**config.mk**
```make
export PLATFORM = ihp-sg13g2
export DESIGN_NAME = wakeup_issue_queue
export DESIGN_NICKNAME = d
export VERILOG_FILES = /design/src/rtl/fuq_pkg.sv /design/src/rtl/iq_age_select.sv /design/src/rtl/wakeup_issue_queue.sv
export SDC_FILE = /design/constraint.sdc
export NUM_CORES = 2
export LEC_CHECK = 0
export BUFFER_PORTS_ARGS = -buffer_cell sg13g2_buf_2
export CORE_ASPECT_RATIO = 0.8
export CORE_MARGIN = 25
export CORE_UTILIZATION = 35
export DETAILED_ROUTE_END_ITERATION = 10
export HOLD_SLACK_MARGIN = 0.08
export REMOVE_ABC_BUFFERS = 1
export SYNTH_ARGS = -nofsm -noshare
export SYNTH_HDL_FRONTEND = slang
export SYNTH_SLANG_ARGS = --single-unit
```
**constraint.sdc**
```tcl
create_clock -name clk -period 1.7 [get_ports clk]
set_input_delay 0.34 -clock clk [delete_from_list [all_inputs] [get_ports clk]]
set_output_delay 0.34 -clock clk [all_outputs]
set_load 0.02 [all_outputs]
```
**src/rtl/fuq_pkg.sv**
```systemverilog
// Shared constants, entry layout and issue payload for the wakeup issue queue.
`timescale 1ns/1ps
package fuq_pkg;

  localparam int FUQ_DEPTH        = 8;
  localparam int FUQ_INST_ID_BITS = 6;
  localparam int FUQ_PRN_BITS     = 6;
  localparam int FUQ_MAX_OPERANDS = 3;
  localparam int FUQ_WAKE_PORTS   = 4;
  localparam int FUQ_INSTR_BITS   = 32;
  localparam int FUQ_PC_BITS      = 64;

  typedef struct packed {
    logic [FUQ_INST_ID_BITS-1:0]                     inst_id;
    logic [FUQ_INSTR_BITS-1:0]                       raw_instr;
    logic [FUQ_PC_BITS-1:0]                          pc;
    logic [FUQ_MAX_OPERANDS-1:0]                     src_valid;
    logic [FUQ_MAX_OPERANDS-1:0]                     src_ready;
    logic [FUQ_MAX_OPERANDS-1:0][FUQ_PRN_BITS-1:0]   src_prn;
    logic [FUQ_MAX_OPERANDS-1:0]                     dst_valid;
    logic [FUQ_MAX_OPERANDS-1:0][FUQ_PRN_BITS-1:0]   dst_prn;
  } fuq_entry_t;

  // Ready bits are consumed by selection and are not part of the issued payload.
  typedef struct packed {
    logic [FUQ_INST_ID_BITS-1:0]                     inst_id;
    logic [FUQ_INSTR_BITS-1:0]                       raw_instr;
    logic [FUQ_PC_BITS-1:0]                          pc;
    logic [FUQ_MAX_OPERANDS-1:0]                     src_valid;
    logic [FUQ_MAX_OPERANDS-1:0][FUQ_PRN_BITS-1:0]   src_prn;
    logic [FUQ_MAX_OPERANDS-1:0]                     dst_valid;
    logic [FUQ_MAX_OPERANDS-1:0][FUQ_PRN_BITS-1:0]   dst_prn;
  } fuq_issue_t;

  function automatic fuq_issue_t to_issue(input fuq_entry_t e);
    fuq_issue_t r;
    r.inst_id   = e.inst_id;
    r.raw_instr = e.raw_instr;
    r.pc        = e.pc;
    r.src_valid = e.src_valid;
    r.src_prn   = e.src_prn;
    r.dst_valid = e.dst_valid;
    r.dst_prn   = e.dst_prn;
    return r;
  endfunction

endpackage

```
**src/rtl/iq_age_select.sv**
```systemverilog
// Age matrix tracking insertion order of queue slots; grants the oldest candidate one-hot.
`timescale 1ns/1ps
module iq_age_select
  import fuq_pkg::*;
#(
  parameter int DEPTH = FUQ_DEPTH
) (
  input  logic             clk,
  input  logic             rst,
  input  logic             flush,
  input  logic [DEPTH-1:0] insert_oh,
  input  logic [DEPTH-1:0] free_oh,
  input  logic [DEPTH-1:0] candidate,
  output logic [DEPTH-1:0] grant,
  output logic             grant_valid
);

  // age[i][j] set means slot i was inserted before slot j; the diagonal stays 0.
  logic [DEPTH-1:0][DEPTH-1:0] age;

  // NOTE: sequential state uses non-blocking assignments so every register samples pre-edge values.
  always_ff @(posedge clk or negedge rst) begin
    if (!rst) begin
      age <= '0;
    end else if (flush) begin
      age <= '0;
    end else begin
      for (int i = 0; i < DEPTH; i++) begin
        for (int j = 0; j < DEPTH; j++) begin
          if (insert_oh[i])      age[i][j] <= 1'b0;
          else if (insert_oh[j]) age[i][j] <= 1'b1;
          else if (free_oh[i])   age[i][j] <= 1'b0;
        end
      end
    end
  end

  // NOTE: combinational outputs get a default first so no path leaves them unassigned (no latch).
  always_comb begin
    grant = '0;
    for (int i = 0; i < DEPTH; i++) begin
      grant[i] = candidate[i];
      for (int j = 0; j < DEPTH; j++) begin
        if (candidate[j] && age[j][i]) grant[i] = 1'b0;
      end
    end
  end

  assign grant_valid = |candidate;

endmodule

```
**src/rtl/wakeup_issue_queue.sv**
```systemverilog
// Wakeup/select issue queue with a single registered issue slot.
// Optional statistics outputs (occupancy, stall_cycles) are built when FUQ_STATS_EN is defined.
`timescale 1ns/1ps
module wakeup_issue_queue
  import fuq_pkg::*;
#(
  parameter int DEPTH        = FUQ_DEPTH,
  parameter int INST_ID_BITS = FUQ_INST_ID_BITS,
  parameter int PRN_BITS     = FUQ_PRN_BITS,
  parameter int MAX_OPERANDS = FUQ_MAX_OPERANDS,
  parameter int WAKE_PORTS   = FUQ_WAKE_PORTS
) (
  input  logic                                                clk,
  input  logic                                                rst,
  input  logic                                                flush,
  input  logic                                                inst_valid,
  output logic                                                queue_ready,
  input  logic [INST_ID_BITS-1:0]                             inst_id,
  input  logic [31:0]                                         raw_instr,
  input  logic [63:0]                                         instr_pc,
  input  logic [MAX_OPERANDS-1:0]                             prn_input_valid,
  input  logic [MAX_OPERANDS-1:0]                             prn_input_ready,
  input  logic [MAX_OPERANDS-1:0][PRN_BITS-1:0]               prn_input,
  input  logic [MAX_OPERANDS-1:0]                             prn_output_valid,
  input  logic [MAX_OPERANDS-1:0][PRN_BITS-1:0]               prn_output,
  input  logic [WAKE_PORTS-1:0][MAX_OPERANDS-1:0]             wake_valid,
  input  logic [WAKE_PORTS-1:0][MAX_OPERANDS-1:0][PRN_BITS-1:0] wake_prn,
  output logic                                                issue_valid,
  input  logic                                                issue_ready,
  output logic [INST_ID_BITS-1:0]                             issue_inst_id,
  output logic [31:0]                                         issue_raw_instr,
  output logic [63:0]                                         issue_pc,
  output logic [MAX_OPERANDS-1:0]                             issue_prn_output_valid,
  output logic [MAX_OPERANDS-1:0][PRN_BITS-1:0]               issue_prn_output,
  output logic [MAX_OPERANDS-1:0]                             prf_read_enable,
  output logic [MAX_OPERANDS-1:0][PRN_BITS-1:0]               prf_read_prn
`ifdef FUQ_STATS_EN
  ,
  output logic [$clog2(DEPTH):0]                              occupancy,
  output logic [31:0]                                         stall_cycles
`endif
);

  function automatic logic wake_hit(
    input logic [PRN_BITS-1:0]                               prn,
    input logic [WAKE_PORTS-1:0][MAX_OPERANDS-1:0]           wv,
    input logic [WAKE_PORTS-1:0][MAX_OPERANDS-1:0][PRN_BITS-1:0] wp
  );
    logic hit;
    hit = 1'b0;
    for (int w = 0; w < WAKE_PORTS; w++) begin
      for (int k = 0; k < MAX_OPERANDS; k++) begin
        hit |= wv[w][k] && (wp[w][k] == prn);
      end
    end
    return hit;
  endfunction

  logic [DEPTH-1:0]                   valid;
  fuq_entry_t                         entries [DEPTH];
  fuq_entry_t                         ins_entry;
  fuq_entry_t                         sel_entry;
  fuq_issue_t                         issue_q;
  logic                               issue_valid_q;
  logic [DEPTH-1:0]                   free_oh, insert_oh, release_oh;
  logic [DEPTH-1:0]                   candidate, grant;
  logic [DEPTH-1:0][MAX_OPERANDS-1:0] wake_set;
  logic                               grant_valid, insert_en, load_issue;

  // Occupancy is taken from registered valids only, so a slot freed this edge waits a cycle.
  assign queue_ready = ~&valid;
  assign insert_en   = inst_valid && queue_ready && !flush;
  assign load_issue  = !flush && (!issue_valid_q || issue_ready);
  assign insert_oh   = insert_en ? free_oh : '0;
  assign release_oh  = load_issue ? grant : '0;

  always_comb begin
    free_oh = '0;
    for (int i = DEPTH-1; i >= 0; i--) begin
      if (!valid[i]) begin
        free_oh    = '0;
        free_oh[i] = 1'b1;
      end
    end
  end

  always_comb begin
    ins_entry           = '0;
    ins_entry.inst_id   = inst_id;
    ins_entry.raw_instr = raw_instr;
    ins_entry.pc        = instr_pc;
    ins_entry.src_valid = prn_input_valid;
    ins_entry.src_prn   = prn_input;
    ins_entry.dst_valid = prn_output_valid;
    ins_entry.dst_prn   = prn_output;
    for (int k = 0; k < MAX_OPERANDS; k++) begin
      ins_entry.src_ready[k] = !prn_input_valid[k] || prn_input_ready[k] ||
                               wake_hit(prn_input[k], wake_valid, wake_prn);
    end
  end

  always_comb begin
    wake_set  = '0;
    candidate = '0;
    for (int i = 0; i < DEPTH; i++) begin
      candidate[i] = valid[i] && (&entries[i].src_ready);
      for (int k = 0; k < MAX_OPERANDS; k++) begin
        wake_set[i][k] = wake_hit(entries[i].src_prn[k], wake_valid, wake_prn);
      end
    end
  end

  always_comb begin
    sel_entry = '0;
    for (int i = 0; i < DEPTH; i++) begin
      if (grant[i]) sel_entry = entries[i];
    end
  end

  iq_age_select #(.DEPTH(DEPTH)) u_age_select (
    .clk         (clk),
    .rst         (rst),
    .flush       (flush),
    .insert_oh   (insert_oh),
    .free_oh     (release_oh),
    .candidate   (candidate),
    .grant       (grant),
    .grant_valid (grant_valid)
  );

  always_ff @(posedge clk or negedge rst) begin
    if (!rst)       valid <= '0;
    else if (flush) valid <= '0;
    else            valid <= (valid & ~release_oh) | insert_oh;
  end

  // NOTE: entry payload is storage qualified by valid, so it is deliberately left without reset.
  always_ff @(posedge clk) begin
    for (int i = 0; i < DEPTH; i++) begin
      if (insert_oh[i])  entries[i] <= ins_entry;
      else if (valid[i]) entries[i].src_ready <= entries[i].src_ready | wake_set[i];
    end
  end

  always_ff @(posedge clk or negedge rst) begin
    if (!rst) begin
      issue_valid_q <= 1'b0;
      issue_q       <= '0;
    end else if (flush) begin
      issue_valid_q <= 1'b0;
      issue_q       <= '0;
    end else if (load_issue) begin
      issue_valid_q <= grant_valid;
      if (grant_valid) issue_q <= to_issue(sel_entry);
    end
  end

  assign issue_valid            = issue_valid_q;
  assign issue_inst_id          = issue_q.inst_id;
  assign issue_raw_instr        = issue_q.raw_instr;
  assign issue_pc               = issue_q.pc;
  assign issue_prn_output_valid = issue_q.dst_valid;
  assign issue_prn_output       = issue_q.dst_prn;
  assign prf_read_enable        = {MAX_OPERANDS{issue_valid_q}} & issue_q.src_valid;
  assign prf_read_prn           = issue_q.src_prn;

`ifdef FUQ_STATS_EN
  localparam int OCC_BITS = $clog2(DEPTH) + 1;

  assign occupancy = OCC_BITS'($countones(valid));

  always_ff @(posedge clk or negedge rst) begin
    if (!rst)       stall_cycles <= '0;
    else if (flush) stall_cycles <= '0;
    else if (issue_valid_q && !issue_ready && stall_cycles != '1)
      stall_cycles <= stall_cycles + 32'd1;
  end
`endif

endmodule

```
**ihp-sg13g2_excerpts/config.mk**
```make
# From ihp-sg13g2/config.mk (excerpt)
# A value set with ?= is a default, which the design's own settings replace.
export DONT_USE_CELLS += \
sg13g2_lgcp_1 \
sg13g2_sighold \
sg13g2_slgcp_1 \
sg13g2_dfrbp_2
export CORE_MARGIN ?= 17.5
export PLACE_DENSITY ?= 0.65
export MIN_ROUTING_LAYER    ?= Metal2
export MAX_ROUTING_LAYER    ?= Metal5
```
**ihp-sg13g2_excerpts/tech.lef**
```lef
# From ihp-sg13g2/lef/sg13g2_tech.lef (excerpt)
LAYER Metal1
  TYPE ROUTING ;
  DIRECTION HORIZONTAL ;
  PITCH 0.42 ;
  WIDTH 0.16 ;
END Metal1
LAYER Metal2
  TYPE ROUTING ;
  DIRECTION VERTICAL ;
  PITCH 0.48 ;
  WIDTH 0.20 ;
END Metal2
LAYER Metal3
  TYPE ROUTING ;
  DIRECTION HORIZONTAL ;
  PITCH 0.42 ;
  WIDTH 0.20 ;
END Metal3
LAYER Metal4
  TYPE ROUTING ;
  DIRECTION VERTICAL ;
  PITCH 0.48 ;
  WIDTH 0.20 ;
END Metal4
LAYER Metal5
  TYPE ROUTING ;
  DIRECTION HORIZONTAL ;
  PITCH 0.42 ;
  WIDTH 0.20 ;
END Metal5
# From ihp-sg13g2/lef/sg13g2_stdcell.lef (excerpt)
SITE CoreSite
  CLASS CORE ;
  SIZE 0.48 BY 3.78 ;
END CoreSite
```
**ihp-sg13g2_excerpts/setRC.tcl**
```tcl
# From ihp-sg13g2/setRC.tcl (excerpt)
# Resistance in kohm and capacitance in pF, per um of wire. Final timing uses extracted values instead.
set_layer_rc -layer Metal2 -resistance 2.53519E-03 -capacitance 1.69121E-04
set_layer_rc -layer Metal3 -resistance 1.54329E-03 -capacitance 1.82832E-04
set_layer_rc -layer Metal4 -resistance 6.31424E-04 -capacitance 1.66454E-04
set_layer_rc -layer Metal5 -resistance 6.84051E-04 -capacitance 8.57431E-05
set_wire_rc -signal -resistance 2.07259E-03 -capacitance 1.73072E-04
set_wire_rc -clock -resistance 2.48603E-03 -capacitance 1.44812E-04
```
**ihp-sg13g2_excerpts/cells.lib**
```liberty
/* Parts of the Liberty data used for synthesis and timing (excerpt, values as in the source).
   Cells: for some kinds of gate, the type with the most instances after synthesis. It also covers
   part of the worst setup path after layout. Delay tables are given for some arcs of that path.
   Further tables are examples, with their first few index points only. Other cells, attributes and
   tables are omitted. */
/* ihp-sg13g2/lib/sg13g2_stdcell_typ_1p20V_25C.lib */
library (sg13g2_stdcell_typ_1p20V_25C) {
  delay_model : table_lookup;
  capacitive_load_unit (1,pf);
  leakage_power_unit : "1pW";
  time_unit : "1ns";
  voltage_unit : "1V";
  nom_temperature : 25;
  nom_voltage : 1.2;
  operating_conditions (sg13g2_stdcell_typ_1p20V_25C) {
    process : 1;
    temperature : 25;
    voltage : 1.2;
  }
  lu_table_template (TIMING_DELAY_7x7ds1) {
    variable_1 : input_net_transition;
    variable_2 : total_output_net_capacitance;
  }
  power_lut_template (passive_POWER_7x1ds1) {
    variable_1 : input_transition_time;
  }
  cell (sg13g2_buf_1) {
    area : 7.2576;
    cell_leakage_power : 110.317;
    pin (X) {
      direction : "output";
      function : "A";
      max_capacitance : 0.3;
    }
    pin (A) {
      direction : "input";
      capacitance : 0.00226339;
    }
  }
  cell (sg13g2_buf_2) {
    area : 9.072;
    pin (X) {
      direction : "output";
      function : "A";
      max_capacitance : 0.6;
      timing () {
        related_pin : "A";
        timing_sense : positive_unate;
        timing_type : combinational;
        cell_rise (TIMING_DELAY_7x7ds1) {
          index_1 ("0.0186, 0.0966, 0.174, 0.3294, 0.6408, 1.263, 2.5074");
          index_2 ("0.001, 0.0468, 0.078, 0.1296, 0.216, 0.36, 0.6");
          values ( \
            "0.0560683, 0.126202, 0.169967, 0.241918, 0.362315, 0.562233, 0.895548", \
            "0.0935084, 0.164723, 0.20844, 0.280341, 0.400506, 0.601202, 0.934418", \
            "0.117733, 0.190429, 0.234213, 0.306203, 0.42641, 0.626761, 0.960431", \
            "0.152792, 0.229717, 0.272788, 0.344359, 0.46425, 0.664215, 0.997503", \
            "0.200937, 0.287749, 0.330368, 0.401223, 0.520785, 0.719891, 1.05289", \
            "0.26609, 0.368462, 0.411913, 0.48229, 0.601108, 0.800279, 1.13212", \
            "0.354724, 0.48041, 0.528316, 0.600564, 0.719995, 0.917843, 1.24889" \
          );
        }
      }
    }
    pin (A) {
      direction : "input";
      capacitance : 0.00261926;
    }
  }
  cell (sg13g2_dfrbpq_1) {
    area : 48.9888;
    cell_leakage_power : 510.516;
    pin (Q) {
      direction : "output";
      function : "IQ";
      max_capacitance : 0.3;
    }
    pin (CLK) {
      direction : "input";
      capacitance : 0.00276968;
      internal_power () {
        rise_power (passive_POWER_7x1ds1) {
          index_1 ("0.0186, 0.0966, 0.174");
          values ( \
            "0.0110468, 0.0106605, 0.0106869" \
          );
        }
      }
    }
    pin (D) {
      direction : "input";
      capacitance : 0.00141962;
    }
    pin (RESET_B) {
      direction : "input";
      capacitance : 0.00508666;
    }
    ff (IQ,IQN) {
      clear : "RESET_B'";
      clocked_on : "CLK";
      next_state : "D";
    }
  }
  cell (sg13g2_dfrbpq_2) {
    area : 50.8032;
    pin (Q) {
      direction : "output";
      function : "IQ";
      max_capacitance : 0.6;
      timing () {
        related_pin : "CLK";
        timing_sense : non_unate;
        timing_type : rising_edge;
        cell_rise (TIMING_DELAY_7x7ds1) {
          index_1 ("0.0186, 0.0966, 0.174, 0.3294, 0.6408, 1.263, 2.5074");
          index_2 ("0.001, 0.0468, 0.078, 0.1296, 0.216, 0.36, 0.6");
          values ( \
            "0.167479, 0.239245, 0.282804, 0.354412, 0.474129, 0.673521, 1.006", \
            "0.205028, 0.276785, 0.320311, 0.392013, 0.511729, 0.711206, 1.04357", \
            "0.230715, 0.302456, 0.345941, 0.417511, 0.537241, 0.736556, 1.0695", \
            "0.269105, 0.340814, 0.384362, 0.455974, 0.575667, 0.774967, 1.10725", \
            "0.3243, 0.396061, 0.439583, 0.511148, 0.630938, 0.830225, 1.16242", \
            "0.400433, 0.47233, 0.515871, 0.587529, 0.707205, 0.906748, 1.23883", \
            "0.502744, 0.575123, 0.618683, 0.690349, 0.810033, 1.00941, 1.34157" \
          );
        }
      }
    }
    pin (CLK) {
      direction : "input";
      capacitance : 0.00277906;
    }
    pin (D) {
      direction : "input";
      capacitance : 0.00142328;
    }
    pin (RESET_B) {
      direction : "input";
      capacitance : 0.00513072;
    }
    ff (IQ,IQN) {
      clear : "RESET_B'";
      clocked_on : "CLK";
      next_state : "D";
    }
  }
  cell (sg13g2_mux2_1) {
    area : 18.144;
    cell_leakage_power : 246.339;
    pin (X) {
      direction : "output";
      function : "(!S*A0)+(S*A1)";
      max_capacitance : 0.3;
    }
    pin (A0) {
      direction : "input";
      capacitance : 0.00278055;
    }
    pin (A1) {
      direction : "input";
      capacitance : 0.00288461;
    }
    pin (S) {
      direction : "input";
      capacitance : 0.00505031;
    }
  }
  cell (sg13g2_nand4_1) {
    area : 10.8864;
    cell_leakage_power : 91.5718;
    pin (Y) {
      direction : "output";
      function : "!(A*B*C*D)";
      max_capacitance : 0.3;
      timing () {
        related_pin : "B";
        timing_sense : negative_unate;
        timing_type : combinational;
        cell_rise (TIMING_DELAY_7x7ds1) {
          index_1 ("0.0186, 0.0966, 0.174, 0.3294, 0.6408, 1.263, 2.5074");
          index_2 ("0.001, 0.0234, 0.039, 0.0648, 0.108, 0.18, 0.3");
          values ( \
            "0.0312434, 0.0946567, 0.137975, 0.210129, 0.329152, 0.528686, 0.860693", \
            "0.059887, 0.138172, 0.182566, 0.254297, 0.374038, 0.57377, 0.905449", \
            "0.0758231, 0.173476, 0.222421, 0.296577, 0.416669, 0.615867, 0.947887", \
            "0.0962333, 0.228698, 0.289446, 0.3749, 0.502147, 0.703886, 1.03609", \
            "0.121581, 0.309181, 0.391028, 0.501839, 0.654373, 0.874783, 1.21514", \
            "0.147528, 0.412491, 0.529128, 0.678987, 0.884307, 1.15649, 1.54115", \
            "0.16614, 0.536214, 0.705146, 0.924847, 1.20701, 1.57712, 2.06782" \
          );
        }
      }
    }
    pin (A) {
      direction : "input";
      capacitance : 0.00287103;
    }
    pin (B) {
      direction : "input";
      capacitance : 0.00301034;
    }
    pin (C) {
      direction : "input";
      capacitance : 0.00302907;
    }
    pin (D) {
      direction : "input";
      capacitance : 0.00299934;
    }
  }
  cell (sg13g2_xnor2_1) {
    area : 14.5152;
    cell_leakage_power : 194.767;
    pin (Y) {
      direction : "output";
      function : "!(A^B)";
      max_capacitance : 0.3;
    }
    pin (A) {
      direction : "input";
      capacitance : 0.00562179;
    }
    pin (B) {
      direction : "input";
      capacitance : 0.00508831;
    }
  }
}
```
# --- Cells and area after synthesis, for the excerpt's cell types ---
synth_cells_by_type:
  columns: ["lib_cell", "count", "total_area_um2"]
  rows:
  - ["dfrbpq_1", 1385, 67849.5]
  - ["mux2_1", 1162, 21083.3]
  - ["xnor2_1", 972, 14108.8]
  - ["nand4_1", 646, 7032.6]
  - ["buf_1", 515, 3737.7]
  - ["buf_2", 498, 4517.9]
  - ["types not in the excerpt (29)", 3729, 45255.6]
  - ["all cells", 8907, 163585.3]

# --- Cell delays on the worst setup path of the routed design ---
# Loads are pin plus wire capacitance. Wire resistance can move a delay away from a plain table lookup.
layout_path_start:
  path_type: "reg-to-reg"
  launch_clk_at_ns: 0.4178
layout_path_arcs:
  columns: ["lib_cell", "pins", "edges", "input_wire_delay_ns", "input_transition_ns", "output_load_pF", "arc_delay_ns"]
  rows:
  - ["dfrbpq_2", "CLK->Q", "rise->rise", 0.0000, 0.0258, 0.0197, 0.2001]
  - ["and4_2", "C->X", "rise->rise", 0.0004, 0.0523, 0.0400, 0.2599]
  - ["buf_8", "A->X", "rise->rise", 0.0013, 0.1171, 0.0162, 0.1063]
  - ["a22oi_1", "B2->Y", "rise->fall", 0.0002, 0.0261, 0.0065, 0.0606]
  - ["buf_1", "A->X", "fall->fall", 0.0000, 0.0806, 0.0038, 0.0859]
  - ["and4_1", "A->X", "fall->fall", 0.0000, 0.0239, 0.0083, 0.0847]
  - ["a221oi_1", "C1->Y", "fall->rise", 0.0000, 0.0391, 0.0136, 0.1627]
  - ["buf_4", "A->X", "rise->rise", 0.0001, 0.2283, 0.0683, 0.2130]
  - ["buf_16", "A->X", "rise->rise", 0.0060, 0.0899, 0.0395, 0.0978]
  - ["buf_2", "A->X", "rise->rise", 0.0019, 0.0267, 0.0178, 0.0856]
  - ["buf_8", "A->X", "rise->rise", 0.0004, 0.0465, 0.0246, 0.0786]
  - ["buf_2", "A->X", "rise->rise", 0.0004, 0.0264, 0.0084, 0.0712]
  - ["nand3_1", "A->Y", "rise->fall", 0.0000, 0.0288, 0.0067, 0.0824]
  - ["buf_4", "A->X", "fall->fall", 0.0001, 0.0787, 0.0185, 0.1034]
  - ["nand4_1", "B->Y", "fall->rise", 0.0005, 0.0301, 0.0086, 0.0577]
  - ["nand3_1", "A->Y", "rise->fall", 0.0001, 0.0661, 0.0053, 0.0868]
layout_capture:
  arrival_ns: 2.2660
  t_required_ns: 2.0306
  setup_slack_ns: -0.2355

==> flow_summary.toml <==
[status]
status = "finished with violations"
violations = "fanout limit, setup timing"

[sta]
drv_fanout = 1
grt_setup_unrepaired = "yes"
slew_headroom_pct = 79.3
final_hold_viol_count = 0
timing.hold.ws_ns = 0.194
finalSetupViolations = 467
fmax_mhz = 517
post-route-min-period_ns = 1.94
period_share_pct = 114
layout_setup_ws_ns = -0.235
tightest_slew_ns = 0.518
fin_skew_ns = 0.0678
maxSlewViolCount = 0

[grt]
overflow = 0
grt_pass1_vias = 77300
grt_pass1_wl_mm = 686
antenna_found_initial = 7
grt_start_max_net_pins = 17
track_usage_pct = 11.3

[placed_design]
pre_cts_slack_ns = -0.654
gp_congestion = 0.607
port_buffers = 381
hpwl_mm = 390

[die]
boundaryPins = 382
die_w_um = 814
start_util_pct = 35.2
die-area_um2 = 539000
n_tap_cell = 0
rows = 161
die-height_um = 661
coreArea_um2 = 465000

[worst_setup_path]
arrival_ns = 2.27
rr_worst_depth = 15
cp_max_fo = 5
worstSetupPathType = "flop to flop"
crit_path_end_kind = "flop"
cp-start-kind = "flop"
required_ns = 2.03

[worst_hold_path]
hold_path_depth = 2
hold_class = "input pin to flop"

[finish]
antennaDiodeCount = 0
area_delta_synth_final_pct = 28.1
layout.nets = 11900
drive_gt1_share_pct = 20.1

[routing]
drt-initial-drc-count = 5525
ant_nets = 0
drc_errors = 0
wl_metal4_mm = 27.3
wl_mm = 493
wirelength_metal2_mm = 213
dr.pass1.iters = 5
vias = 75600
via_per_inst = 6.48
wl_metal3_mm = 244
wl_per_cell_um = 42.2

[synth]
synth_seq_cells = 1385
yosysMostFrequentCell = "dfrbpq_1"
yosysWarnings = 1
avgSynthCellArea_um2 = 18.4
synthDistinctLibCells = 35
netlist_top_cells_count = "dfrbpq_1, mux2_1, xnor2_1, xor2_1, nand4_1"
yosysTopAreaCell = "dfrbpq_1"
synth_area_leaders = "dfrbpq_1, mux2_1, xnor2_1"
synth_seq_area_share_pct = 41.5
synth_top_area_share_pct = 41.5
postSynth.topFlopCell = "dfrbpq_1"
mappedNetlistArea_um2 = 164000
syn_inst = 8907

[clock_tree]
path_clk_slew_ns = 0.03
cts_sinks = 1385
cts_buffers = 223
clock_latency_ns = 0.48
cts_tree = "done"
clockBufferDepth = 4
cts-htree-levels = 5
cts_root_buf = "buf_16"

[pwr]
vdd_drop_max_uv = 13000
power_density_nw_per_um2 = 430
leakage_nw = 17800

[flow_run]
drv_cap = 0
[what timing repair did]
item | CTS | global route
pin swaps | 128 | 236
endpoints found under the setup margin | 411 | 487
hold buffers | 121 | 0
endpoints found under the hold margin | 900 | 0
resized for setup | 270 | 376
setup buffers | 55 | 168
[state kept, by name, indices dropped and copies added, names as in the netlist]
name,flops
issue_raw_instr,32
issue_prn_output,18
issue_prn_output_valid,3
issue_q,3
prf_read_prn,18
u_age_select.age,56
issue_valid,1
issue_pc,64
issue_inst_id,6
valid,8
entries,1176
[power by group]
| part | total [W] | internal [W] | switching (W) |
|---|---|---|---|
| Sequential | 0.0481 | 0.0469 | 0.00114 |
| Clock | 0.0309 | 0.0203 | 0.0106 |
| Combinational | 0.0110 | 0.00541 | 0.00563 |
[final timing paths]
path | startpoint | to | slack (ns)
max | entries[0][39]$_DFFE_PP_ | issue_pc[13]$_DFFE_PN0P_ | -0.24
min | instr_pc[49] | entries[1][535]$_DFFE_PP_ | 0.19
min reg2reg | u_age_select.age[46]$_DFFE_PN0P_ | u_age_select.age[46]$_DFFE_PN0P_ | 0.30
max in group asynchronous | rst | issue_valid$_DFFE_PN0P_ | 0.55
max reg2reg | entries[0][39]$_DFFE_PP_ | issue_pc[13]$_DFFE_PN0P_ | -0.24
min in group asynchronous | rst | issue_raw_instr[23]$_DFFE_PN0P_ | 0.69
[critical path, stage by stage (launching register included)]
cell,delay (ns)
dfrbpq_2,0.20
and4_2,0.26
buf_8,0.11
a22oi_1,0.06
buf_1,0.09
and4_1,0.08
a221oi_1,0.16
buf_4,0.21
buf_16,0.10
buf_2,0.09
buf_8,0.08
buf_2,0.07
nand3_1,0.08
buf_4,0.10
nand4_1,0.06
nand3_1,0.09
[placed cells by master, fill, tap and decap left out, types with 48 or more instances in the layout]
cell type | Yosys | routed
tiehi | 1 | 1176
or2_1 | 144 | 144
nand2b_1 | 152 | 150
xnor2_1 | 972 | 972
nor2_1 | 466 | 457
buf_8 | 146 | 609
a221oi_1 | 153 | 153
nor3_2 | 122 | 139
dfrbpq_1 | 1385 | 1337
mux2_1 | 1162 | 1162
dlygate4sd3_1 | 0 | 121
buf_1 | 515 | 741
xor2_1 | 972 | 972
nor4_1 | 385 | 339
dfrbpq_2 | 0 | 48
buf_4 | 133 | 263
nand2_1 | 309 | 303
buf_2 | 498 | 751
buf_16 | 43 | 435
nand4_1 | 646 | 646
nand3_1 | 299 | 299
or3_1 | 144 | 144
[metrics by stage]
stage	std cells	TNS [ns]	util [%]	instance area [µm²]	power [W]
floorplan	8747	-5606.97	-	157000	0.0536
global route	11700	-23.39	45.1	209000	0.0921
finish	11700	-29.76	45.1	209000	0.0901
global placement	11100	-224.21	40.7	189000	0.0583
detailed placement	11100	-225.09	40.7	189000	0.0586
CTS	11500	-0.183	44.0	204000	0.0897
[kinds of logic after synthesis]
logic type	count (synthesis)	synth area share (%)
AO/OA/AOI/OAI	273	2.15
flip-flops	1385	41.5
multiplexers	1162	12.9
XOR/XNOR	1944	17.2
other	1	0.00444
AND/OR/NAND/NOR	2771	16.6
buffers and inverters	1371	9.64
[metal layers]
layer / track usage (%) / part of all wire [%] / vias up
Metal5: 0.571 / 1.7 / -
Metal4: 0.861 / 5.5 / 366
Metal3: 20.6 / 49 / 3529
Metal2: 23.2 / 43 / 35800
Metal1: - / - / 35900
[cell type report]
cell class	count	area [µm²]
fillers	26300	255000
multi-input cells	6150	80700
flip-flops and latches	1385	67900
repair buffers	2683	41300
clock buffers	237	10800
tie cells	1176	8530
inverters	36	201
clock inverters	3	23.6
Power figures use the tool's default switching activity.
